==> config.mk <==
export PLATFORM = ihp-sg13g2
export DESIGN_NAME = write_port_buffer
export DESIGN_NICKNAME = d
export VERILOG_FILES = /design/src/rtl/write_port_buffer.sv
export SDC_FILE = /design/constraint.sdc
export NUM_CORES = 2
export LEC_CHECK = 0
export BUFFER_PORTS_ARGS = -buffer_cell sg13g2_buf_2
export CAP_MARGIN = 15
export CELL_PAD_IN_SITES_DETAIL_PLACEMENT = 0
export CELL_PAD_IN_SITES_GLOBAL_PLACEMENT = 2
export CORE_MARGIN = 30
export CORE_UTILIZATION = 49
export CTS_CLUSTER_SIZE = 4
export DETAILED_ROUTE_END_ITERATION = 7
export HOLD_SLACK_MARGIN = 0.06
export PLACE_DENSITY = 0.86
export SLEW_MARGIN = 20
export SYNTH_ARGS = -nofsm -noshare
export SYNTH_HDL_FRONTEND = slang
export SYNTH_SLANG_ARGS = --single-unit
==> constraint.sdc <==
create_clock -name clk -period 2.33 [get_ports clk]
set_input_delay 0.1165 -clock clk [delete_from_list [all_inputs] [get_ports clk]]
set_output_delay 0.1165 -clock clk [all_outputs]
set_load 0.01 [all_outputs]
==> src/rtl/write_port_buffer.sv <==
// write_port_buffer: per-port ingress packet buffer feeding the write arbiter.
// In: clk, rst (async, low), wr_vld/sop/eop/data/priority, next_data (grant).
// Out: wr_full, ready, prio (head-of-line priority), rd_vld/rd_data/eop,
//      drop_cnt (saturating count of dropped or aborted packets).
module write_port_buffer #(
  parameter int DATA_WIDTH     = 32,
  parameter int DEPTH          = 64,
  parameter int PKT_DEPTH      = 8,
  parameter int priority_width = 3
) (
  input  logic                      clk,
  input  logic                      rst,
  input  logic                      wr_vld,
  input  logic                      wr_sop,
  input  logic                      wr_eop,
  input  logic [DATA_WIDTH-1:0]     wr_data,
  input  logic [priority_width-1:0] wr_priority,
  output logic                      wr_full,
  output logic                      ready,
  output logic [priority_width-1:0] prio,
  input  logic                      next_data,
  output logic                      rd_vld,
  output logic [DATA_WIDTH-1:0]     rd_data,
  output logic                      eop,
  output logic [7:0]                drop_cnt
);

  localparam int AW = $clog2(DEPTH);
  localparam int PW = $clog2(PKT_DEPTH);
  localparam int LW = AW + 1;

  localparam logic [AW:0]   DEPTH_P  = (AW+1)'(DEPTH);
  localparam logic [AW:0]   PTR_ONE  = (AW+1)'(1);
  localparam logic [LW-1:0] LEN_ONE  = LW'(1);
  localparam logic [PW:0]   PKT_FULL = (PW+1)'(PKT_DEPTH);
  localparam logic [PW-1:0] DP_ONE   = PW'(1);
  localparam logic [PW:0]   DC_ONE   = (PW+1)'(1);

  typedef enum logic [1:0] {W_IDLE, W_PKT, W_DROP} wstate_t;
  typedef enum logic [1:0] {R_ARMED, R_XFER, R_WAIT_LOW} rstate_t;

  wstate_t ws, ws_n;
  rstate_t rs, rs_n;

  logic [DATA_WIDTH-1:0]     mem   [DEPTH];
  logic [LW-1:0]             d_len [PKT_DEPTH];
  logic [priority_width-1:0] d_pri [PKT_DEPTH];

  logic [AW:0]               wr_ptr, cmt_ptr, rd_ptr;
  logic [AW:0]               wp_n, cp_n, rp_n;
  logic [AW-1:0]             wa;
  logic [LW-1:0]             len, len_n, rem, rem_n;
  logic [priority_width-1:0] cur_pri, pri_n;
  logic [PW-1:0]             dw_ptr, dr_ptr;
  logic [PW:0]               d_cnt;
  logic                      we, push, pop, sop_ok;
  logic                      rd_adv, vld_n, eop_n;
  logic [1:0]                drops;
  logic [8:0]                dsum;

  // Write side. A sop always restarts from the committed pointer, which
  // both aborts an open packet and leaves DROP rewound.
  always_comb begin
    ws_n   = ws;
    wp_n   = wr_ptr;
    cp_n   = cmt_ptr;
    wa     = wr_ptr[AW-1:0];
    len_n  = len;
    pri_n  = cur_pri;
    we     = 1'b0;
    push   = 1'b0;
    drops  = 2'd0;
    sop_ok = (d_cnt != PKT_FULL) &&
             ((cmt_ptr - rd_ptr) != DEPTH_P);
    if (wr_vld && wr_sop) begin
      if (ws == W_PKT) drops = 2'd1;
      wa   = cmt_ptr[AW-1:0];
      wp_n = cmt_ptr;
      if (sop_ok) begin
        we    = 1'b1;
        wp_n  = cmt_ptr + PTR_ONE;
        len_n = LEN_ONE;
        pri_n = wr_priority;
        if (wr_eop) begin
          push = 1'b1;
          cp_n = wp_n;
          ws_n = W_IDLE;
        end else begin
          ws_n = W_PKT;
        end
      end else begin
        drops = drops + 2'd1;
        ws_n  = wr_eop ? W_IDLE : W_DROP;
      end
    end else if (wr_vld) begin
      unique case (ws)
        W_PKT: begin
          if (wr_full || len == DEPTH_P) begin
            drops = 2'd1;
            wp_n  = cmt_ptr;
            ws_n  = wr_eop ? W_IDLE : W_DROP;
          end else begin
            we    = 1'b1;
            wp_n  = wr_ptr + PTR_ONE;
            len_n = len + LEN_ONE;
            if (wr_eop) begin
              push = 1'b1;
              cp_n = wp_n;
              ws_n = W_IDLE;
            end
          end
        end
        W_DROP: if (wr_eop) ws_n = W_IDLE;
        default: ;
      endcase
    end
  end

  // Read side. WAIT_LOW holds off re-arming until the grant is seen low.
  always_comb begin
    rs_n   = rs;
    rem_n  = rem;
    rd_adv = 1'b0;
    vld_n  = 1'b0;
    eop_n  = 1'b0;
    pop    = 1'b0;
    unique case (rs)
      R_ARMED: begin
        if (next_data && ready) begin
          rem_n = d_len[dr_ptr];
          rs_n  = R_XFER;
        end
      end
      R_XFER: begin
        if (next_data) begin
          rd_adv = 1'b1;
          vld_n  = 1'b1;
          rem_n  = rem - LEN_ONE;
          if (rem == LEN_ONE) begin
            eop_n = 1'b1;
            pop   = 1'b1;
            rs_n  = R_WAIT_LOW;
          end
        end
      end
      R_WAIT_LOW: if (!next_data) rs_n = R_ARMED;
      default: rs_n = R_ARMED;
    endcase
  end

  assign rp_n = rd_adv ? rd_ptr + PTR_ONE : rd_ptr;
  assign dsum = {1'b0, drop_cnt} + {7'd0, drops};

  always_ff @(posedge clk) begin
    if (we) mem[wa] <= wr_data;
    if (push) begin
      d_len[dw_ptr] <= len_n;
      d_pri[dw_ptr] <= pri_n;
    end
  end

  always_ff @(posedge clk or negedge rst) begin
    if (!rst) begin
      ws       <= W_IDLE;
      rs       <= R_ARMED;
      wr_ptr   <= '0;
      cmt_ptr  <= '0;
      rd_ptr   <= '0;
      len      <= '0;
      rem      <= '0;
      cur_pri  <= '0;
      dw_ptr   <= '0;
      dr_ptr   <= '0;
      d_cnt    <= '0;
      wr_full  <= 1'b0;
      ready    <= 1'b0;
      prio     <= '0;
      rd_vld   <= 1'b0;
      rd_data  <= '0;
      eop      <= 1'b0;
      drop_cnt <= '0;
    end else begin
      ws      <= ws_n;
      rs      <= rs_n;
      wr_ptr  <= wp_n;
      cmt_ptr <= cp_n;
      rd_ptr  <= rp_n;
      len     <= len_n;
      rem     <= rem_n;
      cur_pri <= pri_n;
      wr_full <= (wp_n - rp_n) == DEPTH_P;
      rd_vld  <= vld_n;
      eop     <= eop_n;
      if (rd_adv) rd_data <= mem[rd_ptr[AW-1:0]];
      if (push) dw_ptr <= dw_ptr + DP_ONE;
      if (pop) dr_ptr <= dr_ptr + DP_ONE;
      unique case ({push, pop})
        2'b10:   d_cnt <= d_cnt + DC_ONE;
        2'b01:   d_cnt <= d_cnt - DC_ONE;
        default: ;
      endcase
      // Head status is registered from the descriptor state.
      ready    <= d_cnt != '0;
      prio     <= (d_cnt != '0) ? d_pri[dr_ptr] : '0;
      drop_cnt <= dsum[8] ? 8'hFF : dsum[7:0];
    end
  end

endmodule
# Yosys cells after proc, flatten, opt, wreduce, memory -nomap -nowiden

Memories as Yosys holds them, arrays and structs flattened. A register that Yosys moved wholly into a read port is not among the register bits.
Cells that the tools add are included.

Register bits: 67
Bits in writable memories: 2128
Output and inout bits: 47
Memories kept: 3

Memory list:

| name  | words | bits a word | rd ports | clocked after Yosys merged registers in | wr ports | line | RTL |
|---|---|---|---|---|---|---|---|
| mem   | 64    | 32          | 1        | 1                                       | 1        | 45   | `logic [DATA_WIDTH-1:0] mem [DEPTH];` |
| d_len | 8     | 7           | 1        | 0                                       | 1        | 46   | `logic [LW-1:0] d_len [PKT_DEPTH];` |
| d_pri | 8     | 3           | 1        | 0                                       | 1        | 47   | `logic [priority_width-1:0] d_pri [PKT_DEPTH];` |

Add/sub/neg operators: 13
Eq/ne operators: 19
Mux-type cells: 67
Reduce and logical (&&, ||, !) cells: 16

Operators with widths:

| kind                                                 | number |
|---|---|
| 2-to-1 mux 7 bit                                     | 20 |
| adder 7 x 1 -> 7 bit (second input constant)         | 4 |
| 2-to-1 mux 2 bit                                     | 13 |
| 2-to-1 mux 1 bit                                     | 25 |
| equality test 7 bit (second input constant)          | 2 |
| != test 2 bit (second input constant)                | 7 |
| case mux 7 bit (2 select lines)                      | 1 |
| subtractor 7 bit                                     | 2 |
| adder 8 x 2 -> 9 bit                                 | 1 |
| 2-to-1 mux 3 bit                                     | 3 |
| 2-to-1 mux 8 bit                                     | 1 |
| case mux 4 bit (2 select lines)                      | 1 |
| nonzero test 2 bit                                   | 4 |
| equality test 7 x 1 -> 1 bit (second input constant) | 1 |
| != test 7 bit (second input constant)                | 1 |
| subtractor 7 x 1 -> 7 bit (second input constant)    | 1 |
| adder 3 x 1 -> 3 bit (second input constant)         | 2 |
| equality test 2 x 1 -> 1 bit (second input constant) | 3 |
| equality test 2 bit (second input constant)          | 3 |
| 2-to-1 mux 6 bit                                     | 1 |
| case mux 2 bit (3 select lines)                      | 1 |
| AND reduction 6 bit                                  | 1 |
| adder 4 x 1 -> 4 bit (second input constant)         | 1 |
| != test 4 bit (second input constant)                | 1 |
| 13 further kinds                                     | 15 |

# Longest topological paths before layout

Word-level depth: 8
Mapped depth: 14

# Worst setup path after synthesis

OpenSTA, ideal clock, no wires.

Path type: register to register
From: reg rd_ptr[1]
To: reg drop_cnt[6]
Library setup time: 122 ps
Data arrival time: 1581 ps
Setup slack: 627 ps
Cell stages (with the launch flop): 14
Path buffers: 5
Cell sequence: dfrbpq_1 > buf_16 > xor2_1 > nor4_2 > buf_8 > a22oi_1 > buf_4 > o21ai_1 > nand3_1 > buf_4 > nor2_2 > buf_8 > and4_2 > mux2_1

Longest elaborated chain between the ends: 7

RTL lines:

| element                | line | RTL |
|---|---|---|
| from (decl)            | 49   | `logic [AW:0] wr_ptr, cmt_ptr, rd_ptr;` |
| from (signal assigned) | 187  | `rd_ptr <= rp_n;` |
| subtractor 7 bit       | 74   | `((cmt_ptr - rd_ptr) != DEPTH_P);` |
| != test 7 bit          | 74   |  |
| logical AND 1 bit      | 73   | `sop_ok = (d_cnt != PKT_FULL) &&` |
| 2-to-1 mux 2 bit       | 79   | `if (sop_ok) begin` |
| 2-to-1 mux 2 bit       | 75   | `if (wr_vld && wr_sop) begin` |
| adder 8 x 2 -> 9 bit   | 152  | `assign dsum = {1'b0, drop_cnt} + {7'd0, drops};` |
| 2-to-1 mux 8 bit       | 205  | `drop_cnt <= dsum[8] ? 8'hFF : dsum[7:0];` |
| to (signal assigned)   | 205  |  |
| to (decl)              | 25   | `output logic [7:0] drop_cnt` |

Every way passes these cells.
A chain may end at the register's enable or synchronous reset.

==> results.md <==
* Metal4 routed WL at 5170 µm
* Skew final at 21.9 ps
* I/O pin cnt at 88
* Family with the most delay on the worst path: multiplexers
* Sw Share at 19.4%
* Worst slew pin tran at 577 ps
* Final period utilization at 94.0%
* Wire per inst at 39.7 µm
* CTS H-Tree Depth at 7
* Area delta synth->final at 28.1%
* Synth area leader: dfrbpq_1
* Synthesized area at 0.191 mm²
* DR vias at 61.1k
* Initial Utilization at 49.1%
* Max incr delay on CP at 380 ps
* Routed Antenna Nets at 0
* GR Overflow Total at 0
* Routability cong. at 0.478
* Share of the synthesized area in the top cell type at 57.2%
* Pin count of the biggest net entering global routing at 17
* Sw power at 33.5 mW
* Combinational fraction of design power at 19.3%
* Fin area at 0.244 mm²
* Tot GR Track Use at 10.6%
* Final hold violation count at 0
* Multi-input gate area at 0.0707 mm²
* Status: complete, but fails checks
* DR top layer: Metal5
* CP Data Arrival Time at 2560 ps
* DR iter-0 viols at 2589
* Die X at 684 µm
* Top cell by count, worst path: mux4_1
* Clock Power Share at 38.0%
* Buf+Inv Stages, Crit Path at 3
* Die Y at 684 µm
* YS warnings at 1
* Placed wire-length estimate at 290000 µm
* FILL cells at 16.9k
* Pins Over Slew Limit at 0
* Critical path startpoint category: flip-flop
* Syn avg cell area at 28.8 µm²
* Max clock buf depth at 4
* Internal power at 139 mW
* Inserted Diodes at 0
* Nets at 9935
* Metal3 wire length at 184000 µm
* Main synth FF type: dfrbpq_1
* Inserted Clock Buffers at 702
* Share of layout cells above drive strength 1 at 13.3%
* Seq. cell area at 0.109 mm²
* Skew-Pair Late Insertion Delay at 490 ps
* Slew HR at 77.0%
* Count of cell types in the netlist at 39
* CP Class: flip-flop to flip-flop
* CP Max Fanout at 8
* Pre-antenna DRT Iters at 4
* FP Rows at 165
* Sequential-to-total area share from yosys stat at 57.2%
* Metal2 wire length at 207000 µm
* Initial antenna violation count at 16
* WL final at 396000 µm
* Final setup TNS at 0 ps
* Failing checks: fanout limit
* Core area at 0.389 mm²
* F_max at 457 MHz
* Power, Total at 173 mW
* Critical Path End Type: flip-flop
* RSZ-0062 raised after global routing: false
* CTS Sinks at 2227
* Critical Path RT at 2700 ps
* Worst-path cell chain: buf_4, buf_1, buf_1, mux4_1, mux4_1, mux4_1, mux2_1
* Placement Cell Area at 0.208 mm²
* Drc violations at 0
* Mapped Cells at 6620
* Power share of the sequential group at 42.8%
* Pwr/cell area at 707 mW/mm²
* # setup viols final at 0
* Port-buffer cells at 87
* Post-synthesis register bit count at 2227
* Die Footprint at 0.468 mm²
* Number of max-cap violations at 0
* Pins over their fanout limit at 1
* Synth area leaders: dfrbpq_1 (57%), mux2_1 (20%), mux4_1 (13%), buf_8 (3.0%), buf_1 (1.5%)
* CP max-delay cell: buf_1
* CTS root buffer: buf_16
* Tapcells at 0
* CTS tree: done
* Post-DR vias/cell at 6.13
* Fin crit period at 2190 ps
* Hold Worst Slack at 249 ps
* First-pass GRT wire length at 573000 µm
* Worst Hold Class: input port to flip-flop
* Leak Pwr at 11300 nW
* Max rail drop VDD at 0.0218 V
* Vias in the first global route at 67.3k
* Clock slew at reported path FFs at 20 ps
[path summary, 6_finish.rpt]
check / start / endpoint / slack [ps] / depth (start not counted)
worst max-delay path: rd_ptr[1] / rd_data[11] / 140 / 7
worst min-delay path: wr_data[2] / mem[34][2] / 250 / 3
worst max register to register: rd_ptr[1] / rd_data[11] / 140 / 7
worst min register to register: d_pri[5][0] / d_pri[5][0] / 280 / 2
max in group asynchronous: rst / drop_cnt[1] / 1300 / 5
min in group asynchronous: rst / cur_pri[0] / 510 / 3
[repair_timing]
item / 4_1_cts / 5_1_grt
hold endpoints to repair: 730 / 0
setup buffers: 0 / 10
hold buffers: 45 / 0
endpoints found under the setup margin: 0 / 610
gates resized for setup: 0 / 11
[cells in the final DEF, fill, tap and decap left out, types with 100 or more instances in the layout]
master,Yosys,routed
o21ai_1,103,103
mux2_1,2124,2124
buf_2,110,259
dfrbpq_1,2227,2227
buf_8,239,141
buf_4,68,100
buf_16,4,788
buf_1,407,723
nand2_1,142,142
tiehi,1,2128
mux4_1,666,666
[Yosys cell counts, types with 62 or more instances]
master,instances
dfrbpq_1,2227
a21oi_1,72
nand2_1,142
mux4_1,666
o21ai_1,103
buf_4,68
nand3_1,62
nor2_1,82
buf_8,239
mux2_1,2124
buf_2,110
buf_1,407
[cell type report]
cell class	count	area share, %
sequential	2227	44.6
multi-input combinational	3521	28.9
clock buffer	785	14.6
tie	2128	6.32
timing repair buffer	1271	5.42
inverter	43	0.0965
clock inverter	1	0.00223
[routing by layer]
layer	vias up	global-route usage [%]
Metal2	29070	24.8
Metal5	-	0
Metal4	11	0.0790
Metal3	665	18.1
Metal1	31401	-
[worst min-delay path, delay by kind of cell]
kind	cells	cell delay, ps
multiplexers	1	100
buffers and inverters	2	450
[power by group through the flow]
stage | sequential [mW] | combinational [mW] | clock [mW]
2_1_floorplan | 72.2 | 27.0 | 0
3_3_place_gp | 73.8 | 32.8 | 0
3_5_place_dp | 74.2 | 33.0 | 0
4_1_cts | 73.9 | 33.4 | 65.7
5_1_grt | 74.8 | 35.2 | 67.5
6_report | 73.9 | 33.3 | 65.7
[logic make-up after synthesis]
logic type	after synthesis	synth area share, %
other cells	1	0.00380
mux	2790	33.5
buf+inv	871	5.76
xor+xnor	35	0.266
simple gates	489	2.25
flops	2227	57.2
compound gates	207	1.04
[sequential cells by signal, indices dropped and copies added, names as in the netlist, 3 cells and up]
name / count
cmt_ptr: 7
d_cnt: 4
dw_ptr: 3
dr_ptr: 3
d_pri: 24
prio: 3
cur_pri: 3
len: 7
drop_cnt: 8
rd_data: 32
rem: 7
wr_ptr: 7
rd_ptr: 7
d_len: 56
mem: 2048
[stage by stage]
step | worst slack [ps] | utilization, % | cells
floorplan | 627 | - | 8747
global placement | 12.4 | 53.5 | 9135
detailed placement | 34.3 | 53.5 | 9135
CTS | 24.4 | 62.8 | 9966
global route | 1.18 | 62.8 | 9976
finish | 141 | 62.8 | 9976
(Power assumes the default switching activity.)
